$ cat src/rtl/dtc_inverse_search.sv
// Inverse-lookup sweep: drives every classifier input once, scores each output by
// Hamming distance to a latched target, and reports the closest (lowest-index) match.
module dtc_inverse_search #(
    parameter int IN_W   = 8,
    parameter int OUT_W  = 63,
    parameter int DIST_W = 6
) (
    input  logic              clk,
    input  logic              rst_n,
    input  logic              start,
    input  logic [OUT_W-1:0]  target,
    output logic [IN_W-1:0]   cls_inp,
    input  logic [OUT_W-1:0]  cls_outp,
    output logic              busy,
    output logic              done,
    output logic [IN_W-1:0]   best_inp,
    output logic [DIST_W-1:0] best_dist,
    output logic              exact,
    output logic [IN_W:0]     match_count
);

    typedef enum logic [1:0] {IDLE, SCAN, DRAIN, DONE} state_t;

    state_t              state, state_nxt;
    logic [IN_W-1:0]     idx;
    logic                accept;
    logic                last;

    logic [OUT_W-1:0]    target_q;
    logic [OUT_W-1:0]    diff_p1;
    logic [IN_W-1:0]     tag_p1;
    logic                vld_p1;
    logic [DIST_W-1:0]   dist_p1;

    function automatic logic [DIST_W-1:0] popcount(input logic [OUT_W-1:0] v);
        logic [DIST_W-1:0] c;
        c = '0;
        for (int i = 0; i < OUT_W; i++) begin
            c = c + DIST_W'(v[i]);
        end
        return c;
    endfunction

    assign accept  = start && ((state == IDLE) || (state == DONE));
    assign last    = (idx == {IN_W{1'b1}});
    assign cls_inp = idx;
    assign busy    = (state == SCAN) || (state == DRAIN);
    assign dist_p1 = popcount(diff_p1);

    always_ff @(posedge clk or negedge rst_n) begin
        if (!rst_n) begin
            state <= IDLE;
        end else begin
            state <= state_nxt;
        end
    end

    always_comb begin
        state_nxt = state;
        case (state)
            IDLE:    if (start) state_nxt = SCAN;
            SCAN:    if (last)  state_nxt = DRAIN;
            DRAIN:   state_nxt = DONE;
            DONE:    if (start) state_nxt = SCAN;
            default: state_nxt = IDLE;
        endcase
    end

    // stage 1: capture the classifier response for the current input
    always_ff @(posedge clk) begin
        if (accept) begin
            target_q <= target;
        end
        diff_p1 <= cls_outp ^ target_q;
        tag_p1  <= idx;
    end

    // stage 2: score the captured response and update the running best
    always_ff @(posedge clk or negedge rst_n) begin
        if (!rst_n) begin
            idx         <= '0;
            vld_p1      <= 1'b0;
            done        <= 1'b0;
            best_inp    <= '0;
            best_dist   <= DIST_W'(OUT_W);
            exact       <= 1'b0;
            match_count <= '0;
        end else begin
            vld_p1 <= (state == SCAN);
            done   <= (state == DRAIN);
            if (accept) begin
                idx         <= '0;
                best_inp    <= '0;
                best_dist   <= DIST_W'(OUT_W);
                exact       <= 1'b0;
                match_count <= '0;
            end else begin
                if ((state == SCAN) && !last) begin
                    idx <= idx + IN_W'(1);
                end
                if (vld_p1) begin
                    // strict less-than keeps the lowest index on ties
                    if (dist_p1 < best_dist) begin
                        best_dist <= dist_p1;
                        best_inp  <= tag_p1;
                        exact     <= (dist_p1 == '0);
                    end
                    if (dist_p1 == '0) begin
                        match_count <= match_count + (IN_W + 1)'(1);
                    end
                end
            end
        end
    end

endmodule
$ cat config.mk
export PLATFORM = ihp-sg13g2
export DESIGN_NAME = dtc_inverse_search
export DESIGN_NICKNAME = d
export VERILOG_FILES = /design/src/rtl/dtc_inverse_search.sv
export SDC_FILE = /design/constraint.sdc
export NUM_CORES = 1
export LEC_CHECK = 0
export BUFFER_PORTS_ARGS = -buffer_cell sg13g2_buf_4
export CAP_MARGIN = 10
export CORE_ASPECT_RATIO = 0.5
export CORE_MARGIN = 22
export CORE_UTILIZATION = 57
export CTS_BUF_LIST = sg13g2_buf_4
export DETAILED_ROUTE_END_ITERATION = 6
export PLACE_DENSITY = 0.82
export SKIP_CTS_REPAIR_TIMING = 1
export SLEW_MARGIN = 20
export SYNTH_ARGS = -nofsm -noshare
export SYNTH_HDL_FRONTEND = slang
export SYNTH_SLANG_ARGS = --single-unit
$ cat constraint.sdc
create_clock -name clk -period 5.06 [get_ports clk]
set_input_delay 0.759 -clock clk [delete_from_list [all_inputs] [get_ports clk]]
set_output_delay 0.759 -clock clk [all_outputs]
set_load 0.02 [all_outputs]
$ cat ihp-sg13g2_excerpts/config.mk
# Some lines of ihp-sg13g2/config.mk
# A value set with ?= is a default, which the design's own settings replace.
export DONT_USE_CELLS += \
sg13g2_lgcp_1 \
sg13g2_sighold \
sg13g2_slgcp_1 \
sg13g2_dfrbp_2
export IO_PLACER_V ?= Metal2
export IO_PLACER_H ?= Metal3
export CORE_MARGIN ?= 17.5
export PLACE_DENSITY ?= 0.65
export MIN_ROUTING_LAYER    ?= Metal2
export MAX_ROUTING_LAYER    ?= Metal5
$ cat ihp-sg13g2_excerpts/tech.lef
# Some lines of ihp-sg13g2/lef/sg13g2_tech.lef
LAYER Metal1
  TYPE ROUTING ;
  DIRECTION HORIZONTAL ;
  PITCH 0.42 ;
  WIDTH 0.16 ;
END Metal1
LAYER Metal2
  TYPE ROUTING ;
  DIRECTION VERTICAL ;
  PITCH 0.48 ;
  WIDTH 0.20 ;
END Metal2
LAYER Metal3
  TYPE ROUTING ;
  DIRECTION HORIZONTAL ;
  PITCH 0.42 ;
  WIDTH 0.20 ;
END Metal3
LAYER Metal4
  TYPE ROUTING ;
  DIRECTION VERTICAL ;
  PITCH 0.48 ;
  WIDTH 0.20 ;
END Metal4
LAYER Metal5
  TYPE ROUTING ;
  DIRECTION HORIZONTAL ;
  PITCH 0.42 ;
  WIDTH 0.20 ;
END Metal5
# Some lines of ihp-sg13g2/lef/sg13g2_stdcell.lef
SITE CoreSite
  CLASS CORE ;
  SIZE 0.48 BY 3.78 ;
END CoreSite
$ cat ihp-sg13g2_excerpts/setRC.tcl
# Some lines of ihp-sg13g2/setRC.tcl
# Resistance in kohm and capacitance in pF, per um of wire. Final timing uses extracted values instead.
set_layer_rc -layer Metal2 -resistance 2.53519E-03 -capacitance 1.69121E-04
set_layer_rc -layer Metal3 -resistance 1.54329E-03 -capacitance 1.82832E-04
set_layer_rc -layer Metal4 -resistance 6.31424E-04 -capacitance 1.66454E-04
set_layer_rc -layer Metal5 -resistance 6.84051E-04 -capacitance 8.57431E-05
set_wire_rc -signal -resistance 2.07259E-03 -capacitance 1.73072E-04
set_wire_rc -clock -resistance 2.48603E-03 -capacitance 1.44812E-04
$ cat ihp-sg13g2_excerpts/cells.lib
/* An excerpt, not the whole library; the values are those that the flow read. It holds, for a
   selection of cell families, the type with the most instances after synthesis of run 1. Some cells
   of the worst setup path after synthesis of run 1 are included. Delay tables are given for some
   arcs of that path. Of an arc's conditions, only those that set its delay on the path are kept.
   Other cells, attributes and tables are omitted. */
/* ihp-sg13g2/lib/sg13g2_stdcell_typ_1p20V_25C.lib */
library (sg13g2_stdcell_typ_1p20V_25C) {
  delay_model : table_lookup;
  capacitive_load_unit (1,pf);
  leakage_power_unit : "1pW";
  time_unit : "1ns";
  voltage_unit : "1V";
  input_threshold_pct_fall : 50;
  input_threshold_pct_rise : 50;
  nom_temperature : 25;
  nom_voltage : 1.2;
  output_threshold_pct_fall : 50;
  output_threshold_pct_rise : 50;
  slew_lower_threshold_pct_fall : 20;
  slew_lower_threshold_pct_rise : 20;
  slew_upper_threshold_pct_fall : 80;
  slew_upper_threshold_pct_rise : 80;
  operating_conditions (sg13g2_stdcell_typ_1p20V_25C) {
    process : 1;
    temperature : 25;
    voltage : 1.2;
  }
  lu_table_template (TIMING_DELAY_7x7ds1) {
    variable_1 : input_net_transition;
    variable_2 : total_output_net_capacitance;
  }
  cell (sg13g2_a21oi_1) {
    area : 9.072;
    pin (Y) {
      direction : "output";
      function : "!((A1*A2)+B1)";
      timing () {
        related_pin : "A1";
        timing_sense : negative_unate;
        timing_type : combinational;
        cell_rise (TIMING_DELAY_7x7ds1) {
          index_1 ("0.0186, 0.0966, 0.174, 0.3294, 0.6408, 1.263, 2.5074");
          index_2 ("0.001, 0.0234, 0.039, 0.0648, 0.108, 0.18, 0.3");
          values ( \
            "0.0469102, 0.178703, 0.268736, 0.417645, 0.666346, 1.08112, 1.77306", \
            "0.0726478, 0.211162, 0.301619, 0.450773, 0.700058, 1.11469, 1.80719", \
            "0.0867366, 0.238452, 0.33006, 0.479457, 0.728737, 1.14493, 1.8359", \
            "0.104241, 0.286579, 0.384197, 0.536899, 0.787412, 1.20277, 1.8944", \
            "0.123357, 0.362764, 0.476565, 0.644055, 0.90416, 1.32262, 2.015", \
            "0.142695, 0.469674, 0.613915, 0.814119, 1.10644, 1.5496, 2.25152", \
            "0.167298, 0.610371, 0.806202, 1.06678, 1.42268, 1.93598, 2.69387" \
          );
        }
      }
    }
    pin (A1) {
      direction : "input";
      capacitance : 0.00301392;
    }
    pin (A2) {
      direction : "input";
      capacitance : 0.00304949;
    }
    pin (B1) {
      direction : "input";
      capacitance : 0.00287829;
    }
  }
  cell (sg13g2_dfrbpq_1) {
    area : 48.9888;
    cell_leakage_power : 510.516;
    pin (Q) {
      direction : "output";
      function : "IQ";
    }
    pin (CLK) {
      direction : "input";
      capacitance : 0.00276968;
    }
    pin (D) {
      direction : "input";
      capacitance : 0.00141962;
    }
    pin (RESET_B) {
      direction : "input";
      capacitance : 0.00508666;
    }
    ff (IQ,IQN) {
      clear : "RESET_B'";
      clocked_on : "CLK";
      next_state : "D";
    }
  }
  cell (sg13g2_mux2_1) {
    area : 18.144;
    cell_leakage_power : 246.339;
    pin (X) {
      direction : "output";
      function : "(!S*A0)+(S*A1)";
    }
    pin (A0) {
      direction : "input";
      capacitance : 0.00278055;
    }
    pin (A1) {
      direction : "input";
      capacitance : 0.00288461;
    }
    pin (S) {
      direction : "input";
      capacitance : 0.00505031;
    }
  }
  cell (sg13g2_nand2_1) {
    area : 7.2576;
    cell_leakage_power : 81.2456;
    pin (Y) {
      direction : "output";
      function : "!(A*B)";
    }
    pin (A) {
      direction : "input";
      capacitance : 0.00288593;
    }
    pin (B) {
      direction : "input";
      capacitance : 0.00297812;
    }
  }
  cell (sg13g2_xor2_1) {
    area : 14.5152;
    cell_leakage_power : 184.817;
    pin (X) {
      direction : "output";
      function : "(A^B)";
      timing () {
        related_pin : "A";
        timing_sense : positive_unate;
        timing_type : combinational;
        when : "!B";
        cell_rise (TIMING_DELAY_7x7ds1) {
          index_1 ("0.0186, 0.0966, 0.174, 0.3294, 0.6408, 1.263, 2.5074");
          index_2 ("0.001, 0.0234, 0.039, 0.0648, 0.108, 0.18, 0.3");
          values ( \
            "0.0718354, 0.20564, 0.296091, 0.445045, 0.694123, 1.10901, 1.8009", \
            "0.108702, 0.241829, 0.332504, 0.481608, 0.731002, 1.14627, 1.83807", \
            "0.133612, 0.266107, 0.356604, 0.505868, 0.755481, 1.17018, 1.86198", \
            "0.170334, 0.302101, 0.392365, 0.541445, 0.790967, 1.2063, 1.8977", \
            "0.222817, 0.356297, 0.446345, 0.594935, 0.844276, 1.25952, 1.95092", \
            "0.293503, 0.432867, 0.521934, 0.669898, 0.91868, 1.33356, 2.0253", \
            "0.387629, 0.541088, 0.629822, 0.776436, 1.02483, 1.43892, 2.13028" \
          );
        }
      }
    }
    pin (A) {
      direction : "input";
      capacitance : 0.00574527;
    }
    pin (B) {
      direction : "input";
      capacitance : 0.00513561;
    }
  }
}
[The excerpt's cells in the synthesized netlist of run 1]
Instances and area
  dfrbpq_1: count 170, area of all instances 8328.1 µm²
  xor2_1: count 94, area of all instances 1364.4 µm²
  mux2_1: count 81, area of all instances 1469.7 µm²
  nand2_1: count 71, area of all instances 515.3 µm²
  a21oi_1: count 43, area of all instances 390.1 µm²
  types not in the excerpt (25): count 504, area of all instances 5196.2 µm²
  total: count 963, area of all instances 17263.8 µm²

[Cell delays on the worst setup path before layout of run 1]
Ideal clock, no wire load.
Launch
  path kind: reg2reg
  launch clock arrival: 0.0000 ns
Arcs
  dfrbpq_1: timing arc CLK->Q, edges rise->rise, input transition 0.0000 ns, fanout 3, load capacitance 0.0120 pF, arc delay 0.1795 ns, arrival at the output 0.1795 ns
  xnor2_1: timing arc A->Y, edges rise->rise, input transition 0.0596 ns, fanout 1, load capacitance 0.0051 pF, arc delay 0.1018 ns, arrival at the output 0.2812 ns
  xnor2_1: timing arc B->Y, edges rise->rise, input transition 0.0780 ns, fanout 6, load capacitance 0.0279 pF, arc delay 0.2335 ns, arrival at the output 0.5148 ns
  a21o_1: timing arc A2->X, edges rise->rise, input transition 0.2567 ns, fanout 1, load capacitance 0.0033 pF, arc delay 0.1692 ns, arrival at the output 0.6839 ns
  o21ai_1: timing arc B1->Y, edges rise->fall, input transition 0.0341 ns, fanout 1, load capacitance 0.0022 pF, arc delay 0.0401 ns, arrival at the output 0.7240 ns
  buf_1: timing arc A->X, edges fall->fall, input transition 0.0539 ns, fanout 5, load capacitance 0.0170 pF, arc delay 0.1074 ns, arrival at the output 0.8314 ns
  xnor2_1: timing arc A->Y, edges fall->rise, input transition 0.0616 ns, fanout 8, load capacitance 0.0263 pF, arc delay 0.2211 ns, arrival at the output 1.0525 ns
  xnor2_1: timing arc A->Y, edges rise->rise, input transition 0.2447 ns, fanout 1, load capacitance 0.0052 pF, arc delay 0.1524 ns, arrival at the output 1.2049 ns
  xor2_1: timing arc B->X, edges rise->rise, input transition 0.0968 ns, fanout 3, load capacitance 0.0123 pF, arc delay 0.1721 ns, arrival at the output 1.3770 ns
  xor2_1: timing arc A->X, edges rise->rise, input transition 0.1317 ns, fanout 1, load capacitance 0.0051 pF, arc delay 0.1444 ns, arrival at the output 1.5214 ns
  xnor2_1: timing arc B->Y, edges rise->fall, input transition 0.0786 ns, fanout 2, load capacitance 0.0086 pF, arc delay 0.0968 ns, arrival at the output 1.6182 ns
  a21oi_1: timing arc A1->Y, edges fall->rise, input transition 0.0729 ns, fanout 3, load capacitance 0.0148 pF, arc delay 0.1487 ns, arrival at the output 1.7670 ns
  xor2_1: timing arc A->X, edges rise->rise, input transition 0.1496 ns, fanout 3, load capacitance 0.0132 pF, arc delay 0.1982 ns, arrival at the output 1.9651 ns
  mux2_1: timing arc S->X, edges rise->fall, input transition 0.1438 ns, fanout 2, load capacitance 0.0056 pF, arc delay 0.1985 ns, arrival at the output 2.1636 ns
  nor4_1: timing arc A->Y, edges fall->rise, input transition 0.0426 ns, fanout 4, load capacitance 0.0143 pF, arc delay 0.2821 ns, arrival at the output 2.4457 ns
  a21oi_1: timing arc A2->Y, edges rise->fall, input transition 0.2965 ns, fanout 1, load capacitance 0.0029 pF, arc delay 0.1241 ns, arrival at the output 2.5698 ns
  a221oi_1: timing arc B1->Y, edges fall->rise, input transition 0.0722 ns, fanout 1, load capacitance 0.0023 pF, arc delay 0.1255 ns, arrival at the output 2.6952 ns
  buf_1: timing arc A->X, edges rise->rise, input transition 0.0994 ns, fanout 6, load capacitance 0.0210 pF, arc delay 0.1430 ns, arrival at the output 2.8382 ns
  a21o_1: timing arc A1->X, edges rise->rise, input transition 0.0949 ns, fanout 3, load capacitance 0.0088 pF, arc delay 0.1404 ns, arrival at the output 2.9786 ns
  and2_1: timing arc B->X, edges rise->rise, input transition 0.0516 ns, fanout 2, load capacitance 0.0056 pF, arc delay 0.0983 ns, arrival at the output 3.0769 ns
  a221oi_1: timing arc C1->Y, edges rise->fall, input transition 0.0394 ns, fanout 1, load capacitance 0.0060 pF, arc delay 0.0446 ns, arrival at the output 3.1214 ns
  a21oi_2: timing arc A2->Y, edges fall->rise, input transition 0.0973 ns, fanout 5, load capacitance 0.0291 pF, arc delay 0.1648 ns, arrival at the output 3.2862 ns
  buf_8: timing arc A->X, edges rise->rise, input transition 0.1477 ns, fanout 10, load capacitance 0.0486 pF, arc delay 0.1292 ns, arrival at the output 3.4154 ns
  mux2_1: timing arc S->X, edges rise->fall, input transition 0.0427 ns, fanout 1, load capacitance 0.0014 pF, arc delay 0.1502 ns, arrival at the output 3.5655 ns
At the end point
  arrival: 3.5655 ns
  required time: 4.9382 ns
  slack: 1.3727 ns

==> results of run 1 <==
==> area by class of cell <==
cell class	instances	area (um2)	share of cell area
inverters	20	108.9	0.005150
clock buffers	49	711.2	0.03365
clock inverters	10	54.43	0.002575
multi-input cells	727	8461	0.4002
flip-flops and latches	170	8328	0.3940
tie cells	134	972.5	0.04600
repair buffers	183	2504	0.1184
==> kinds of logic after synthesis <==
kind of cell / Yosys count / share of synthesized area
mux: 84 / 0.08860
xor+xnor: 187 / 0.1572
compound gates: 149 / 0.09047
buf+inv: 65 / 0.02712
flops: 170 / 0.4824
simple gates: 307 / 0.1538
other cells: 1 / 0.0004204
==> synth_stat cells, drive strengths merged <==
master,count,area (um2)
and4,4,58.06
o21ai,55,499.0
a22oi,7,75.94
nand2b,15,136.1
inv,20,108.9
nor4,4,43.55
a221oi,19,275.8
mux2,84,1530
nand4,9,97.98
dfrbpq,170,8328
xnor2,93,1350
nand2,71,515.3
nand3b,3,38.10
xor2,94,1364
a21oi,45,419.1
and2,39,353.8
or4,2,29.03
or2,15,136.1
nor2b,12,108.9
a21o,23,292.1
nor3,25,226.8
nand3,25,226.8
or3,7,88.91
buf,45,359.3
nor2,68,493.5
tiehi,1,7.258
and3,8,101.6
==> metal layers <==
layer,GRT usage,vias to the layer above
Metal1,-,3927
Metal2,0.2148,3044
Metal3,0.1216,105
Metal4,0,0
Metal5,0,-
==> sequential cells by signal, summed over array words and instances (netlist names) <==
register     count
exact            1
tag_p1           8
cls_inp          8
state            2
vld_p1           1
best_inp         8
target_q        63
diff_p1         63
match_count      9
best_dist        6
done             1
==> worst min path at each step <==
stage,slack [ns],end,start,depth (start not counted)
after floorplan,0.25,diff_p1[0]$_DFF_P_,target_q[0]$_DFFE_PP_,1
after global placement,0.24,tag_p1[2]$_DFF_P_,cls_inp[2]$_DFFE_PN0P_,0
after detailed placement,0.24,tag_p1[2]$_DFF_P_,cls_inp[2]$_DFFE_PN0P_,0
after CTS,0.25,tag_p1[2]$_DFF_P_,cls_inp[2]$_DFFE_PN0P_,0
after global routing,0.27,tag_p1[2]$_DFF_P_,cls_inp[2]$_DFFE_PN0P_,0
final,0.26,tag_p1[2]$_DFF_P_,cls_inp[2]$_DFFE_PN0P_,0
==> stage by stage <==
| stage | hold WS, ns | cells | setup slack (ns) | utilization |
|---|---|---|---|---|
| global placement | 0.2381 | 1234 | 0.8249 | 0.6854 |
| global route | 0.2665 | 1293 | 0.05569 | 0.7111 |
| detailed placement | 0.2406 | 1234 | 0.4876 | 0.6854 |
| CTS | 0.2526 | 1293 | 0.4821 | 0.7111 |
| floorplan | 0.2481 | 1096 | 1.373 | - |
| finish | 0.2550 | 1293 | 0.4746 | 0.7111 |
==> results.toml, run 1 <==
[cells_and_area]
final_common_cell = "buf_4"
fin_nets = 1414
layout_common_cells = "buf_4, dfrbpq_1, tiehi"
drive_gt1_frac = 0.1671
antenna_cells = 0
final_area_um2 = 21140
area_growth_syn_to_layout_pct = 22.45
fill_cells = 1381

[yosys]
yosysUniqueCellTypes = 30
synth_seq_cells = 170
synthCells = 963
syn_area_um2 = 17260
ys_warn_count = 1
ys_seq_area_frac = 0.4824
synth.avg_cell_area_um2 = 17.93

[drt]
wl_metal4_um = 408
metal3_length_um = 11760
route.detailed.wl_per_inst_um = 23.29
drtPass1Iterations = 4
drcViolationCount = 0
vias = 7076
drt_iter0_markers = 254
viasPerCell = 5.473
wl_um = 30120
highest_layer = "Metal4"
routedLengthmetal2_um = 17950
drt.antenna.violating_nets = 0

[status]
status = "complete, but fails checks"
violations = "max-fanout violations"

[floorplanning]
num_tap_cells = 0
io_pins = 163
dieArea_um2 = 48470
rows = 32
die_x_um = 290.1
core_um2 = 29730
start_util = 0.5807
die_y_um = 167.1

[grt]
antenna_found_initial = 0
track_usage = 0.08147
grt_pass1_vias = 7503
grt_pass1_wl_um = 47630
overflow = 0
grt_max_degree = 17

[setup_path]
reg2reg_depth = 21
slowest_delay_ns = 0.35
critPathKind = "reg -> reg"
endpoint = "best_inp[3]$_DFFE_PN0P_"
cp.depth = 21
path_delay_family = "compound AO/OA/AOI/OAI gates"
endpoint_kind = "register"
crit_chain = "xnor2_1 -> xnor2_1 -> a21o_1 -> o21ai_1 -> xnor2_1 -> nor3_1 -> a221oi_1 -> o21ai_1 -> xnor2_1 -> xor2_1 -> and2_1 -> mux2_1 -> nor4_1 -> a21oi_1 -> a221oi_1 -> a21o_1 -> and2_1 -> a221oi_1 -> a21oi_2 -> buf_1 -> mux2_1"
startpoint_type = "register"
r2r_end = "best_inp[3]$_DFFE_PN0P_"
cp_slowest_cell = "a221oi_1"
r2r-start = "diff_p1[13]$_DFF_P_"
required_ns = 5.34
critPathMaxFanout = 8
crit_top_cell = "xnor2_1"
crit_buf_inv = 1
r2r_setup_slack_ns = 0.47
critPathArrivalTime_ns = 4.86
crit_start = "diff_p1[13]$_DFF_P_"

[clocking]
cts_tree = "built"
cts_buffer_depth = 3
clk_pin_slew_ns = 0.04
cts_sinks = 170
cts_inserted_buffers = 49
insertion_delay_ns = 0.40
clockRootBuffer = "buf_4"
htree_levels = 5

[sta]
fin_crit_ns = 4.585
relSlewSlack = 0.8441
fin_tns_setup_ns = 0
tightest_slew_ns = 0.3909
fin_worst_skew_ns = 0.01631
hold_violations = 0
max_freq_ghz = 0.2181
drv_fanout = 1
slew_violations = 0
timing.final.crit_share = 0.9062
finalSetupViolations = 0
rsz0062_at_grt = "no"

[place]
portBuffers = 162
dpl_cell_area_um2 = 20370
place_hpwl_um = 24460
routabilityCongestion = 0.5318

[worst_hold_path]
hp-class = "reg -> reg"

[job]
max_cap_viol_count = 0
Power of run 1 is not shown: default switching activity piles up to over one toggle a cycle in this logic, so the estimate is an artifact.
==> inputs of run 2 (changes only) <==
CORE_UTILIZATION = 53   (was 57)
PLACE_DENSITY = 0.8   (was 0.82)
clock period = 3.8 ns   (was 5.06 ns; I/O delays follow)
==> results.toml, run 2 (same netlist as run 1, synthesis figures left out) <==
[sta]
slew_violations = 0
hold_violations = 0
finalSetupViolations = 0
tightest_slew_ns = 0.2775
relSlewSlack = 0.8893
fin_crit_ns = 3.764
rsz0062_at_grt = "yes"
fin_worst_skew_ns = 0.01219
max_freq_ghz = 0.2657
drv_fanout = 1
timing.final.crit_share = 0.9906

[grt]
use_metal4 = 0
antenna_found_initial = 0
grt_util_metal2 = 0.2039
busiest_layer = "Metal2"
overflow = 0
grt_max_degree = 17
grt_pass1_wl_um = 48060
track_usage = 0.07879
grt_pass1_vias = 7569
grtUsagemetal3 = 0.1214

[floorplanning]
rows = 33
die_x_um = 299.2
start_util = 0.5430
io_pins = 163
core_um2 = 31790
die_y_um = 171.6
dieArea_um2 = 51360
num_tap_cells = 0

[place]
routabilityCongestion = 0.5150
portBuffers = 162
place_hpwl_um = 24920
dpl_cell_area_um2 = 20540

[clocking]
cts_tree = "built"
clockRootBuffer = "buf_4"
clk_pin_slew_ns = 0.04
insertion_delay_ns = 0.39
cts_inserted_buffers = 49
htree_levels = 5
cts_buffer_depth = 3
cts_sinks = 170

[drt]
routedLengthmetal2_um = 18070
viasPerCell = 5.408
drtPass1Iterations = 5
drt_iter0_markers = 328
drcViolationCount = 0
wl_um = 31490
drt.antenna.violating_nets = 0
wl_metal4_um = 672
route.detailed.wl_per_inst_um = 22.77
vias = 7479
metal3_length_um = 12660

[cells_and_area]
antenna_cells = 0
seq_area_um2 = 8335
fill_cells = 1449
final_area_um2 = 21990
layout_common_cells = "buf_4, dfrbpq_1, tiehi"
final_util = 0.6917
final_common_cell = "buf_4"
multiInputGateArea_um2 = 8564
area_growth_syn_to_layout_pct = 27.38
largestRegisters = "diff_p1 x63, target_q x63, match_count x9"
drive_gt1_frac = 0.1902
fin_nets = 1504

[job]
max_cap_viol_count = 0

[setup_path]
reg2reg_depth = 26
required_ns = 4.07
critPathMaxFanout = 8
critPathArrivalTime_ns = 4.03
startpoint_type = "register"
endpoint_kind = "register"
critPathKind = "reg -> reg"

[status]
status = "complete, but fails checks"
violations = "max-fanout violations"

[worst_hold_path]
min_path_cells = 0
hp-class = "reg -> reg"
==> run 2: area by class of cell <==
| type | count | share of cell area |
|---|---|---|
| timing repair buffer | 273 | 0.1475 |
| sequential | 170 | 0.3790 |
| inverter | 20 | 0.004951 |
| clock inverter | 10 | 0.002475 |
| multi-input combinational | 727 | 0.3894 |
| clock buffer | 49 | 0.03234 |
| tie | 134 | 0.04422 |
==> run 2: through the flow <==
step	worst slack [ns]	setup TNS, ns	cells	hold WS, ns
after floorplan	0.1127	0	1096	0.2481
after global routing	-0.2162	-3.233	1383	0.2549
after CTS	-0.2149	-2.733	1315	0.2558
final	0.03586	0	1383	0.2559
after global placement	0.01600	0	1256	0.2394
after detailed placement	-0.1945	-2.372	1256	0.2431
==> run 2: per-layer routing <==
| metal | part of all wire | vias to the layer above |
|---|---|---|
| Metal5 | 0.0030 | - |
| Metal4 | 0.021 | 4 |
| Metal3 | 0.40 | 144 |
| Metal2 | 0.57 | 3231 |
| Metal1 | - | 4100 |
==> run 2: worst paths after layout <==
| check | start | endpoint | slack, ns |
|---|---|---|---|
| max in group asynchronous | rst_n | cls_inp[5]$_DFFE_PN0P_ | 2.85 |
| min in group asynchronous | rst_n | state[1]$_DFFE_PN0P_ | 0.37 |
| setup reg to reg | diff_p1[9]$_DFF_P_ | best_inp[1]$_DFFE_PN0P_ | 0.04 |
| hold reg to reg | cls_inp[7]$_DFFE_PN0P_ | tag_p1[7]$_DFF_P_ | 0.26 |
| hold / removal | cls_inp[7]$_DFFE_PN0P_ | tag_p1[7]$_DFF_P_ | 0.26 |
| setup / recovery | diff_p1[9]$_DFF_P_ | best_inp[1]$_DFFE_PN0P_ | 0.04 |
==> run 2: worst max-delay path: stages (launching register included) <==
cell and delay (ns):
dfrbpq_2 0.21, xnor2_1 0.14, xnor2_1 0.19, xnor2_1 0.14, buf_2 0.13, xnor2_1 0.10, xnor2_1 0.12, xnor2_1 0.15
xnor2_1 0.12, buf_2 0.12, buf_1 0.08, xnor2_1 0.12, a21oi_2 0.09, o21ai_1 0.19, buf_1 0.12, nand3_1 0.08
mux2_1 0.13, a22oi_1 0.13, buf_2 0.14, a21oi_2 0.07, or2_1 0.14, a221oi_1 0.19, a22oi_1 0.13, a221oi_1 0.21
a21oi_2 0.14, buf_8 0.12, mux2_1 0.14
Power of run 2 is left out for the same reason.
==> inputs of run 3 (changes only) <==
--- a/config.mk
+++ b/config.mk
@@ -11,6 +11,6 @@
 export CORE_MARGIN = 22
-export CORE_UTILIZATION = 53
+export CORE_UTILIZATION = 57
 export CTS_BUF_LIST = sg13g2_buf_4
 export DETAILED_ROUTE_END_ITERATION = 6
-export PLACE_DENSITY = 0.8
+export PLACE_DENSITY = 0.82
 export SKIP_CTS_REPAIR_TIMING = 1
==> constraint.sdc (replaced) <==
create_clock -name clk -period 4.28 [get_ports clk]
set_input_delay 0.214 -clock clk [delete_from_list [all_inputs] [get_ports clk]]
set_output_delay 0.214 -clock clk [all_outputs]
set_load 0.02 [all_outputs]
==> results.toml, run 3 (same netlist as run 1, synthesis figures left out) <==
[place]
dpl.cell_count = 1238
portBuffers = 162
routabilityCongestion = 0.5356
place_hpwl_um = 24950
dpl_cell_area_um2 = 20400

[cells_and_area]
antenna_cells = 0
largestRegisters = "diff_p1 x63, target_q x63, match_count x9"
final_common_cell = "buf_4"
seq_area_um2 = 8328
fill_cells = 1104
drive_gt1_frac = 0.1541
final_util = 0.7897
layout.cells.non_filler = 1454
fin_nets = 1575
layout_common_cells = "buf_4, dfrbpq_1, tiehi"
final_area_um2 = 23470
area_growth_syn_to_layout_pct = 35.97
multiInputGateArea_um2 = 8471

[drt]
vias = 8312
route.detailed.wl_per_inst_um = 26.04
drt_iter0_markers = 504
drtPass1Iterations = 4
drcViolationCount = 0
wl_um = 37860
viasPerCell = 5.717
drt.antenna.violating_nets = 0

[clocking]
cts_tree = "built"
cts_buffer_depth = 3
htree_levels = 5
clockRootBuffer = "buf_4"
insertion_delay_ns = 0.39
cts_sinks = 170
clk_pin_slew_ns = 0.04
cts_inserted_buffers = 49

[floorplanning]
die_y_um = 167.1
core_um2 = 29730
num_tap_cells = 0
dieArea_um2 = 48470
die_x_um = 290.1
start_util = 0.5807
rows = 32
io_pins = 163

[setup_path]
reg2reg_depth = 21
r2r-start = "diff_p1[47]$_DFF_P_"
cp_slowest_cell = "a221oi_1"
path_delay_family = "XOR/XNOR gates"
startpoint_type = "register"
r2r_end = "best_inp[3]$_DFFE_PN0P_"
r2r_setup_slack_ns = 0.13
crit_buf_inv = 2
crit_chain = "xnor2_1 -> xor2_1 -> mux2_1 -> a221oi_1 -> xnor2_1 -> xnor2_1 -> xnor2_1 -> xor2_1 -> xnor2_1 -> xnor2_1 -> buf_2 -> mux2_1 -> a221oi_1 -> nand2_1 -> xnor2_1 -> a221oi_1 -> a22oi_1 -> a221oi_1 -> a21oi_2 -> buf_2 -> mux2_1"
crit_top_cell = "xnor2_1"
slowest_delay_ns = 0.31
critPathKind = "reg -> reg"
critPathMaxFanout = 8
endpoint_kind = "register"
critPathArrivalTime_ns = 4.41
required_ns = 4.54

[grt]
track_usage = 0.08284
grt_pass1_vias = 7456
antenna_found_initial = 0
grt_max_degree = 17
grt_pass1_wl_um = 48240
overflow = 0

[sta]
fin_tns_setup_ns = 0
fin_worst_skew_ns = 0.02094
fin_crit_ns = 4.154
tightest_slew_ns = 0.3414
hold_violations = 0
finalSetupViolations = 0
relSlewSlack = 0.8638
slew_violations = 0
drv_fanout = 1
max_freq_ghz = 0.2407
timing.final.crit_share = 0.9705

[job]
max_cap_viol_count = 0

[status]
status = "complete, but fails checks"
violations = "max-fanout violations"

[worst_hold_path]
hold_start = "target[49]"
hp-class = "in -> reg"
min_to = "target_q[49]$_DFFE_PP_"
min_path_cells = 2
-- run 3: cell types whose count changed in the layout (fill, tap and decap cells not counted), sizes merged --
cell         delta
buf            -55
dlygate4sd3   +126
-- run 3: worst max path at each step --
stage / startpoint / to / slack, ns / depth (start not counted)
after floorplan: diff_p1[13]$_DFF_P_ / best_dist[3]$_DFFE_PN1P_ / 0.59 / 23
after global placement: diff_p1[13]$_DFF_P_ / best_inp[1]$_DFFE_PN0P_ / 0.22 / 22
after detailed placement: diff_p1[13]$_DFF_P_ / best_inp[3]$_DFFE_PN0P_ / -0.08 / 23
after CTS: diff_p1[13]$_DFF_P_ / best_inp[3]$_DFFE_PN0P_ / -0.1 / 23
after global routing: diff_p1[49]$_DFF_P_ / best_inp[1]$_DFFE_PN0P_ / -0.12 / 22
final: diff_p1[47]$_DFF_P_ / best_inp[3]$_DFFE_PN0P_ / 0.13 / 21
-- run 3: metrics by stage --
step                hold WS, ns  setup slack [ns]
floorplan                0.2481            0.5927
global placement         0.2370            0.2198
detailed placement       0.2413          -0.08342
CTS                    -0.06179          -0.09884
global route          -0.003300           -0.1243
finish                  0.04228            0.1263
-- run 3: routing by layer --
metal / track usage / vias up / routed length [um]
Metal5: 0 / - / 37
Metal4: 0.0003577 / 2 / 1758
Metal3: 0.1230 / 280 / 13470
Metal2: 0.2190 / 3783 / 22590
Metal1: - / 4247 / -
-- run 3: layout make-up --
class / instances / area share
Clock buffer: 49 / 0.03030
Clock inverter: 10 / 0.002319
Inverter: 20 / 0.004638
Multi-Input combinational cell: 727 / 0.3609
Sequential cell: 170 / 0.3548
Tie cell: 134 / 0.04143
Timing Repair Buffer: 344 / 0.2057
Power of run 3 is left out for the same reason.
